===== config.mk =====
export PLATFORM = asap7
export DESIGN_NAME = drawctrl_fill
export DESIGN_NICKNAME = d
export VERILOG_FILES = /design/src/rtl/drawctrl_fill.sv
export SDC_FILE = /design/constraint.sdc
export NUM_CORES = 1
export LEC_CHECK = 0
export BUFFER_PORTS_ARGS = -buffer_cell BUFx4_ASAP7_75t_R
export CORE_ASPECT_RATIO = 1.25
export CORE_MARGIN = 1.5
export CORE_UTILIZATION = 45
export CORNER = TC
export DETAILED_ROUTE_END_ITERATION = 12
export GPL_ROUTABILITY_DRIVEN = 0
export PLACE_DENSITY = 0.66
export SLEW_MARGIN = 0
export SYNTH_ARGS = -nofsm -noshare
export SYNTH_HDL_FRONTEND = slang
export SYNTH_SLANG_ARGS = --single-unit

===== constraint.sdc =====
# times in ps, capacitances in fF
create_clock -name CLK -period 1025 [get_ports CLK]
set_input_delay 51.25 -clock CLK [delete_from_list [all_inputs] [get_ports CLK]]
set_output_delay 51.25 -clock CLK [all_outputs]
set_load 2 [all_outputs]

===== src/rtl/drawctrl_fill.sv =====
// rtl/drawctrl_fill.sv - rectangle fill engine writing packed 8-bit pixels into a 16-bit frame memory
// Optional completion interrupt: define DRAWCTRL_IRQ_EN.
module drawctrl_fill #(
    parameter int HRES     = 640,
    parameter int VRES     = 480,
    parameter int DISPSIZE = 153600
) (
    input  logic        CLK,
    input  logic        RST_N,
    input  logic [31:0] IO_Address,
    input  logic [31:0] IO_Write_Data,
    input  logic [3:0]  IO_Byte_Enable,
    input  logic        WR,
    output logic [31:0] RDATA,
    output logic [22:0] DMEMADDR,
    output logic [15:0] DMEMDOUT,
    output logic [1:0]  DMEMBE,
    output logic        DMEMREQ,
    input  logic        DMEMACK,
    output logic        IRQ
);
    typedef enum logic [2:0] {IDLE, SETUP, REQ, NEXT, FIN} state_t;

    localparam logic [11:0] HRES12     = 12'(HRES);
    localparam logic [11:0] VRES12     = 12'(VRES);
    localparam logic [22:0] PAGE_WORDS = 23'(DISPSIZE);
    localparam logic [22:0] ROW_WORDS  = 23'(HRES / 2);

    state_t      state, state_nx;
    logic [5:0]  page, l_page;
    logic [9:0]  x0;
    logic [8:0]  y0, y, ye;
    logic [10:0] w;
    logic [9:0]  h;
    logic [7:0]  color, l_color;
    logic [11:0] xs, xe, x, x_nx, x_step;
    logic [22:0] row_base;
    logic        f_empty, done, irqen;
    logic        we, start, ctrl_wr, in_req;
    logic [13:0] idx;
    logic [11:0] x_last, y_last, xe_clip, ye_clip;
    logic        empty;
    logic [1:0]  be_cur;
    logic        unused_bits;

    assign we      = WR & IO_Byte_Enable[0];
    assign idx     = IO_Address[15:2];
    assign ctrl_wr = we && (idx == 14'd4);
    assign start   = ctrl_wr && IO_Write_Data[0] && (state == IDLE);
    assign unused_bits = ^{IO_Address[31:16], IO_Address[1:0], IO_Byte_Enable[3:1],
                           IO_Write_Data[31:26], IO_Write_Data[15:11]};

    // Clip against the frame using the live registers; the result is latched at start
    assign x_last  = {2'b0, x0} + {1'b0, w} - 12'd1;
    assign y_last  = {3'b0, y0} + {2'b0, h} - 12'd1;
    assign xe_clip = (x_last > HRES12 - 12'd1) ? HRES12 - 12'd1 : x_last;
    assign ye_clip = (y_last > VRES12 - 12'd1) ? VRES12 - 12'd1 : y_last;
    assign empty   = (w == 11'd0) || (h == 10'd0) || ({2'b0, x0} >= HRES12) || ({3'b0, y0} >= VRES12);

    always_comb begin
        be_cur = 2'b01;
        x_step = 12'd1;
        if (x[0]) begin
            be_cur = 2'b10;
        end else if (x < xe) begin
            be_cur = 2'b11;
            x_step = 12'd2;
        end
    end
    assign x_nx = x + x_step;

    always_ff @(posedge CLK or negedge RST_N) begin
        if (!RST_N) state <= IDLE;
        else        state <= state_nx;
    end

    always_comb begin
        state_nx = state;
        case (state)
            IDLE:  if (start) state_nx = SETUP;
            SETUP: state_nx = f_empty ? FIN : REQ;
            REQ:   if (DMEMACK) state_nx = NEXT;
            NEXT: begin
                if (x_nx <= xe)   state_nx = REQ;
                else if (y == ye) state_nx = FIN;
                else              state_nx = SETUP;
            end
            FIN:   state_nx = IDLE;
            default: state_nx = IDLE;
        endcase
    end

    always_ff @(posedge CLK or negedge RST_N) begin
        if (!RST_N) begin
            page <= '0; x0 <= '0; y0 <= '0; w <= '0; h <= '0; color <= '0;
            l_page <= '0; l_color <= '0; xs <= '0; xe <= '0; ye <= '0;
            x <= '0; y <= '0; row_base <= '0; f_empty <= 1'b0; done <= 1'b0;
        end else begin
            if (we) begin
                case (idx)
                    14'd0: page <= IO_Write_Data[5:0];
                    14'd1: begin x0 <= IO_Write_Data[9:0]; y0 <= IO_Write_Data[24:16]; end
                    14'd2: begin w <= IO_Write_Data[10:0]; h <= IO_Write_Data[25:16]; end
                    14'd3: color <= IO_Write_Data[7:0];
                    default: ;
                endcase
            end
            // Completion wins over a simultaneous clear
            if (state == FIN)                    done <= 1'b1;
            else if (ctrl_wr && IO_Write_Data[1]) done <= 1'b0;
            if (start) begin
                l_page  <= page;
                l_color <= color;
                xs      <= {2'b0, x0};
                xe      <= xe_clip;
                ye      <= ye_clip[8:0];
                y       <= y0;
                f_empty <= empty;
            end
            if (state == SETUP) begin
                row_base <= {17'b0, l_page} * PAGE_WORDS + {14'b0, y} * ROW_WORDS;
                x        <= xs;
            end
            if (state == NEXT) begin
                x <= x_nx;
                if (state_nx == SETUP) y <= y + 9'd1;
            end
        end
    end

`ifdef DRAWCTRL_IRQ_EN
    always_ff @(posedge CLK or negedge RST_N) begin
        if (!RST_N) begin
            irqen <= 1'b0;
            IRQ   <= 1'b0;
        end else begin
            if (ctrl_wr) irqen <= IO_Write_Data[2];
            IRQ <= done & irqen;
        end
    end
`else
    assign irqen = 1'b0;
    assign IRQ   = 1'b0;
`endif

    // Request outputs are derived from state so reset clears them without a clock
    assign in_req   = (state == REQ);
    assign DMEMREQ  = in_req;
    assign DMEMADDR = in_req ? row_base + {12'b0, x[11:1]} : 23'd0;
    assign DMEMBE   = in_req ? be_cur : 2'b00;
    assign DMEMDOUT = in_req ? {l_color, l_color} : 16'd0;

    always_comb begin
        RDATA = 32'd0;
        case (idx)
            14'd0: RDATA = {26'b0, page};
            14'd1: RDATA = {7'b0, y0, 6'b0, x0};
            14'd2: RDATA = {6'b0, h, 5'b0, w};
            14'd3: RDATA = {24'b0, color};
            14'd4: RDATA = {29'b0, irqen, done, state != IDLE};
            default: RDATA = 32'd0;
        endcase
    end
endmodule


==> results by group, run 1 <==
Timing
  • Setup TNS: 0 ps
  • Tmin final: just over 800 ps
  • Setup violators final: 0
  • Fin. max-slew vios: 0
  • Setup slack after layout: slightly above 200 ps
  • Final Hold Violating Endpoints: 0
  • Worst-margin pin slew: roughly 210 ps
  • Slew Limit Headroom: 35.7%
  • RSZ-0062 raised after global routing: no
  • Peak Freq: 1220 MHz
  • Tcrit/Tclk final: roughly four fifths
  • Clock Skew: slightly above 6 ps

Worst setup path
  • CP Class: flip-flop to flip-flop
  • Register-to-Register Path Depth: 24
  • Reg-to-reg critical path startpoint: y[2]$_DFFE_PN0P_
  • WP data required: 1102 ps
  • WP data arrival: 898 ps
  • CP Launch Type: flip-flop
  • Worst Path Max Fanout: 10
  • Worst R2R Setup Slack: 204 ps
  • R2r endpoint: row_base[22]$_DFFE_PN0P_
  • Crit. End Element: flip-flop

Placed design
  • Setup WS pre-CTS: 207 ps
  • Dpl hpwl: 2390 um
  • Port Buffers: 102
  • Cell area after placement: 169 um2
  • Placed insts: 1442

Cells and area
  • Share of cells above drive strength 1: 37.1%
  • Antenna cells: 0
  • Commonest cells after routing, fill and taps aside: DFFASRHQNx1 (140), TIEHIx1 (140), NAND2x1 (126)
  • Area grow syn2layout: 13.2%
  • Final cell count without fillers: 1498
  • Nets: 1433
  • Final Instance Area: 175 um2

Job
  • Max-cap check violation count: 0

Floorplan
  • Row count: 76
  • Initial core utilization: between 40 and 50%
  • DIE HEIGHT: 23.7 um
  • IO Count: 147
  • Die ar.: 465 um2
  • Core Box Area: ~340 um2
  • Die Wd: 19.6 um

Clock network
  • Root buf cell: BUFx4
  • TritonCTS buffer count: 17
  • CTS tree: done
  • Clock sink count: 140
  • Clock latency on the worst-skew pair: just under 90 ps
  • CTS Buffer Depth: 2
  • H-tree levels: 4
  • Reg clk slew, reported paths: 16 ps

Logic synthesis
  • Mean post-synth cell area: approximately 0.14 um2
  • Unique masters post-synth: 38
  • Sequential area share after synthesis: 34.3%
  • Synthesized flop and latch total: 140
  • Post-synthesis cell count: 1141
  • Synthesized cell area: 155 um2
  • Synth warn: 1

Power and ir drop
  • Worst vdd ir: between 2 and 2.5 mV
  • Sequential share of power: 30.9%
  • P_sw: between 200 and 250 uW
  • P_int: 379 uW
  • Leakage power total: 159 nW
  • Clock share of power: 24.5%
  • Cell Pwr Density: 3500 mW/mm2
  • Combinational share of power: 44.6%
  • Total power draw: 613 uW
  • Switching share of total power: 38.1%

Hold path
  • Hold Path Class: primary input to flip-flop
  • Hold path depth: 3
  • Hold Path End: w[10]$_DFFE_PN0P_
  • Worst hold start: IO_Write_Data[10]

Routing
  • Final wirelength: 3210 um
  • Vias: 10700
  • Pre-antenna DRT Iters: 4
  • Drt drc: 0
  • DRT antenna net count: 0
  • DR vias/cell: 7.15
  • Initial DRC Count: 272
  • WL per Instance: about 2.1 um

Run status
  • Status: completed

Global routing
  • Largest net degree at the start of global routing: 105
  • GRT Util Overall: between 8 and 9%
  • First-pass GRT wire length: between 5000 and 6000 um
  • Vias in the first global route: ~9800
  • GR Overflow Total: 0
how the worst max path moves through the flow:
stage | startpoint | end
3_3_place_gp | y[2]$_DFFE_PN0P_ | row_base[22]$_DFFE_PN0P_
6_report | y[2]$_DFFE_PN0P_ | row_base[22]$_DFFE_PN0P_
3_5_place_dp | y[2]$_DFFE_PN0P_ | row_base[22]$_DFFE_PN0P_
2_1_floorplan | y[3]$_DFFE_PN0P_ | row_base[22]$_DFFE_PN0P_
5_1_grt | y[2]$_DFFE_PN0P_ | row_base[22]$_DFFE_PN0P_
4_1_cts | y[2]$_DFFE_PN0P_ | row_base[22]$_DFFE_PN0P_
metal layers:
layer / share of wire [%] / vias to the layer above / wire length [um] / global-route usage (%)
M6: 0 / 0 / 0 / 0
M7: 0 / - / 0 / 0
M5: 1.8 / 0 / 59 / 1.74
M1: - / 3999 / - / -
M2: 40 / 6143 / 1280 / 19.7
M3: 50 / 525 / 1610 / 17.3
M4: 8.2 / 51 / 263 / 2.59
critical path, stage by stage, from the launching register on:
cell and delay [ps]:
DFFASRHQNx1 95, NOR2x1 46, AND2x2 36, FAx1 48, NOR2x1 25, MAJx2 36
INVx1 9, OA211x2 25, INVx1 12, FAx1 35, INVx1 22, FAx1 82
MAJx2 46, MAJx2 30, FAx1 20, INVx1 18, FAx1 31, NAND2x1 27
OR3x1 41, INVx1 19, OAI21x1 15, MAJx2 31, OA21x2 23, OA21x2 17
AO21x1 20
flip-flops by register name, summed over array words and instances (netlist names), 8 cells and up:
name and cells:
y0 9, ye 9, x 12, color 8, w 11, xe 10
row_base 17, x0 10, h 10, l_color 8, xs 10, y 9
synthesized netlist by cell type (all sizes together):
master,n,area share (%)
TIELO,1,0.028
AOI21,30,2.3
AOI211,1,0.11
OR2,24,1.4
AO22,5,0.42
OAI22,17,1.6
NOR3,2,0.29
FA,28,3.7
OA222,7,0.79
AND5,3,0.23
XOR2,29,3.0
NAND2,126,7.1
AO221,9,0.85
OR3,41,2.3
XNOR2,65,6.7
NAND3,2,0.21
AOI22,6,0.56
NOR2,53,3.0
AO32,12,0.90
OR4,14,0.92
OR5,8,0.60
OAI21,20,1.5
AND3,31,1.8
INV,83,2.3
AO21,53,3.0
DFFASRHQN,140,34
OA211,17,1.3
MAJ,19,1.6
AND4,10,0.66
AND2,65,3.7
BUF,107,5.3
OA21,104,6.9
TIEHI,1,0.028
OA22,8,0.75
cell families (layout without fill, tap and decap cells):
group | count (synthesis) | after routing | synth area share, %
XOR/XNOR | 94 | 94 | 9.74
other | 2 | 152 | 0.0565
AO/OA/AOI/OAI | 289 | 289 | 20.9
AND/OR/NAND/NOR | 379 | 379 | 22.1
adder cells (fa/ha/maj) | 47 | 47 | 5.30
flip-flops | 140 | 140 | 34.3
buffers and inverters | 190 | 245 | 7.63
power groups by stage:
stage	Combinational, mW	Clock (mW)	Sequential (mW)
finish	0.273	0.150	0.189
global route	0.288	0.158	0.192
CTS	0.275	0.153	0.190
detailed placement	0.273	0	0.193
global placement	0.272	0	0.193
floorplan	0.231	0	0.171
layout make-up:
| class | count | area [um2] |
|---|---|---|
| clock buffer | 19 | 3.72 |
| clock inverter | 13 | 1.31 |
| fill | 1766 | 165 |
| inverter | 83 | 3.63 |
| multi-input combinational | 809 | 89.9 |
| sequential | 140 | 53.1 |
| tap | 152 | 4.43 |
| tie | 152 | 6.65 |
| timing repair buffer | 130 | 12.6 |
what timing repair did:
action | 4_1_cts | 5_1_grt
hold endpoints to repair | 92 | 0
hold buffers | 24 | 0
gates resized for setup | 0 | 0
setup buffers | 0 | 0
through the flow:
stage | hold WS [ps] | utilization [%]
final | 11.2 | 51.5
after global placement | 59.8 | 49.5
after CTS | 6.79 | 51.5
after global routing | 3.65 | 51.5
after floorplan | 30.1 | -
after detailed placement | 61.4 | 49.5
Note: power is estimated with default switching activity, not from simulation.
==> inputs of run 2 (changes only) <==
ABC_AREA = 1   (was unset)
clock period = 793 ps   (was 1025 ps; I/O delays follow)
==> results by group, run 2 <==
Run status
  • Status: completed (unchanged)

Global routing
  • First-pass GRT wire length: 5160 um (was 5130 um)
  • Largest net degree at the start of global routing: 99 (was 105)
  • Most Crowded Layer GR: M2 (unchanged)
  • Vias in the first global route: 9901 (was 9824)
  • Routing usage on M3: 17.7% (was 17.3%)
  • GRT Util Overall: 8.55% (was 8.47%)
  • M4 Use GR: 2.41% (was 2.59%)
  • GR Overflow Total: 0 (unchanged)
  • M2 usage: 19.6% (was 19.7%)

Routing
  • DRT antenna net count: 0 (unchanged)
  • Final wirelength: 3260 um (was 3210 um)
  • Initial DRC Count: 286 (was 272)
  • WL per Instance: 2.00 um (was 2.14 um)
  • Vias: 10800 (was 10700)
  • Drt drc: 0 (unchanged)
  • Pre-antenna DRT Iters: 4 (unchanged)
  • DR vias/cell: 6.62 (was 7.15)

Logic synthesis
  • Post-synthesis compound-gate area fraction: 19.2% (was 20.9%)
  • Post-synthesis cell count: 1217 (was 1141)
  • Adder-Cell Fraction of Synth Area: 4.08% (was 5.30%)
  • Post-synthesis simple-gate area fraction: 24.5% (was 22.1%)
  • Async set-reset flop share out of synthesis: 100% (unchanged)
  • Count leader, synth: NOR2x1 (was DFFASRHQNx1)
  • Synth cell count leaders: NOR2x1 (177), INVx1 (164), AO21x1 (141), DFFASRHQNx1 (140), NAND2x1 (92) (was DFFASRHQNx1 (140), NAND2x1 (126), OA21x2 (104), BUFx2 (100), INVx1 (83))
  • Synthesized cell area: 156 um2 (was 155 um2)
  • Unique masters post-synth: 42 (was 38)
  • Largest family of logic cells by synthesized area: simple AND/OR/NAND/NOR gates (unchanged)
  • Synth area leaders: DFFASRHQNx1 (34%), NOR2x1 (9.9%), AO21x1 (7.9%) (was DFFASRHQNx1 (34%), NAND2x1 (7.1%), OA21x2 (6.9%))
  • XOR/XNOR share of the synthesized area: 9.47% (was 9.74%)
  • Synth warn: 1 (unchanged)
  • Mean post-synth cell area: 0.128 um2 (was 0.136 um2)
  • Synth Flop Type: DFFASRHQNx1 (unchanged)
  • Top-area cell type share of the netlist area: 33.9% (was 34.3%)
  • Sequential area share after synthesis: 33.9% (was 34.3%)
  • Largest area contributor in the netlist: DFFASRHQNx1 (unchanged)
  • Synthesized flop and latch total: 140 (unchanged)

Power and ir drop
  • Worst vdd ir: 3.11 mV (was 2.37 mV)
  • Leakage power total: 156 nW (was 159 nW)
  • Total power draw: 867 uW (was 613 uW)
  • Cell Pwr Density: 4790 mW/mm2 (was 3500 mW/mm2)

Worst setup path
  • Cell family with most CP delay: adder cells (unchanged)
  • WP data required: 858 ps (was 1102 ps)
  • CP Launch Type: flip-flop (unchanged)
  • CP Class: flip-flop to flip-flop (unchanged)
  • Critical path depth in cells: 19 (was 24)
  • Worst Path Buf+Inv: 3 (was 5)
  • WP data arrival: 779 ps (was 898 ps)
  • Worst Path Max Fanout: 7 (was 10)
  • Worst-path cell chain: NOR2x1, AND2x2, FAx1, INVx1, MAJx2, MAJx2, FAx1, INVx1, FAx1, MAJx2, AO21x1, FAx1, INVx1, FAx1, AND3x1, AND2x2, AND2x2, XOR2x2, AO21x1 (was NOR2x1, AND2x2, FAx1, NOR2x1, MAJx2, INVx1, OA211x2, INVx1, FAx1, INVx1, FAx1, MAJx2, MAJx2, FAx1, INVx1, FAx1, NAND2x1, OR3x1, INVx1, OAI21x1, MAJx2, OA21x2, OA21x2, AO21x1)
  • Register-to-Register Path Depth: 19 (was 24)
  • Crit. End Element: flip-flop (unchanged)
  • Worst R2R Setup Slack: 79 ps (was 204 ps)
  • Crit-path slowest cell: FAx1 (was DFFASRHQNx1)
  • Critical Path Max Stage Delay: 94 ps (was 95 ps)
  • Critical path's most frequent cell: FAx1
  • Reg-to-reg critical path startpoint: y[2]$_DFFE_PN0P_ (unchanged)
  • R2r endpoint: row_base[22]$_DFFE_PN0P_ (unchanged)

Timing
  • Slew Limit Headroom: 18.8% (was 35.7%)
  • Peak Freq: 1400 MHz (was 1220 MHz)
  • Setup TNS: 0 ps (unchanged)
  • Fin. max-slew vios: 0 (unchanged)
  • RSZ-0062 raised after global routing: no (unchanged)
  • Clock Skew: 7.70 ps (was 6.21 ps)
  • Setup violators final: 0 (unchanged)
  • Worst-margin pin slew: 260 ps (was 206 ps)
  • Tmin final: 714 ps (was 821 ps)
  • Final Hold Violating Endpoints: 0 (unchanged)
  • Tcrit/Tclk final: 90.0% (was 80.1%)
  • Hold_ws: 12.6 ps (was 11.2 ps)

Clock network
  • Postcts setup bufs: 0 (unchanged)
  • Resized cells post-CTS: 0 (unchanged)
  • H-tree levels: 4 (unchanged)
  • TritonCTS buffer count: 17 (unchanged)
  • CTS Buffer Depth: 2 (unchanged)
  • Root buf cell: BUFx4 (unchanged)
  • CTS tree: done (unchanged)
  • Clock sink count: 140 (unchanged)
  • Hold_buf cts: 46 (was 24)
  • Clock latency on the worst-skew pair: 89 ps (was 87 ps)
  • Reg clk slew, reported paths: 18 ps (was 16 ps)

Cells and area
  • Most common cell after layout, fill and taps aside: NOR2x1
  • Antenna cells: 0 (unchanged)
  • Nets: 1565 (was 1433)
  • Share of cells above drive strength 1: 25.4% (was 37.1%)
  • Commonest cells after routing, fill and taps aside: NOR2x1 (177), INVx1 (164), AO21x1 (141) (was DFFASRHQNx1 (140), TIEHIx1 (140), NAND2x1 (126))
  • Area grow syn2layout: 15.8% (was 13.2%)
  • Fillers: 1864 (was 1766)
  • Register with the most flip-flops: row_base (unchanged)
  • Number of flip-flops under the largest register name: 17 (unchanged)
  • Top Registers: row_base: 17 flops, x: 12 flops, w: 11 flops (unchanged)
  • Core Util, Final: 53.1% (was 51.5%)
  • Final cell count without fillers: 1630 (was 1498)

Job
  • Max-cap check violation count: 0 (unchanged)

Hold path
  • Hold Path Class: primary input to flip-flop (unchanged)
  • Worst hold start: IO_Write_Data[17] (was IO_Write_Data[10])
  • Hold path depth: 4 (was 3)
  • Hold Path End: h[1]$_DFFE_PN0P_ (was w[10]$_DFFE_PN0P_)

Floorplan
  • IO Count: 147 (unchanged)
  • Die Wd: 19.7 um (was 19.6 um)
  • Initial core utilization: 45.8% (was 45.5%)
  • DIE HEIGHT: 23.8 um (was 23.7 um)
  • Core Box Area: 341 um2 (was 340 um2)
  • Row count: 76 (unchanged)
  • Die ar.: 469 um2 (was 465 um2)

Placed design
  • Port Buffers: 102 (unchanged)
  • Placed insts: 1549 (was 1442)
  • Dpl hpwl: 2540 um (was 2390 um)
## run 2: worst max-delay path by stage
stage | start | end | slack (ps)
after floorplan | y[0]$_DFFE_PN0P_ | row_base[22]$_DFFE_PN0P_ | 134
after global placement | y[2]$_DFFE_PN0P_ | row_base[22]$_DFFE_PN0P_ | 89
after detailed placement | y[2]$_DFFE_PN0P_ | row_base[22]$_DFFE_PN0P_ | 84
final | y[2]$_DFFE_PN0P_ | row_base[22]$_DFFE_PN0P_ | 79
after CTS | y[0]$_DFFE_PN0P_ | row_base[22]$_DFFE_PN0P_ | 74
after global routing | y[2]$_DFFE_PN0P_ | row_base[22]$_DFFE_PN0P_ | 54
## run 2: per-layer routing
metal,wire length [um],part of all wire (%)
M2,1280,39
M3,1630,50
M4,289,8.9
M5,59,1.8
M6,0,0
M7,0,0
## run 2: power by group
group          switching [mW]  internal (mW)
combinational           0.235          0.189
clock                  0.0909          0.113
sequential             0.0359          0.203
## run 2: through the flow
stage | setup slack (ps) | instance area (um2)
finish | 79.1 | 181
global route | 53.5 | 181
CTS | 74.1 | 181
detailed placement | 83.5 | 172
global placement | 89.4 | 172
floorplan | 134 | 163
## run 2: area by class of cell
cell class              count  area (um2)  share of cell area, %
clock buffers              22        4.13                   2.28
clock inverters            10        1.17                  0.644
multi-input cells         826        89.5                   49.4
tie cells                 152        6.65                   3.67
well taps                 152        4.43                   2.45
repair buffers            155        14.4                   7.95
flip-flops and latches    140        53.1                   29.3
inverters                 173        7.77                   4.29
## run 2: cells by family after synthesis
| kind of cell | Yosys count |
|---|---|
| and+or+nand+nor | 416 |
| AOI/OAI and AO/OA | 285 |
| buffers and inverters | 249 |
| DFF | 140 |
| xor gates and xnor gates | 92 |
| adders and majority gates | 33 |
| other | 2 |
## run 2: worst min-delay path, delay by kind of cell
| family | cells | cell delay, ps |
|---|---|---|
| compound gates | 1 | 20 |
| buf+inv | 3 | 57 |
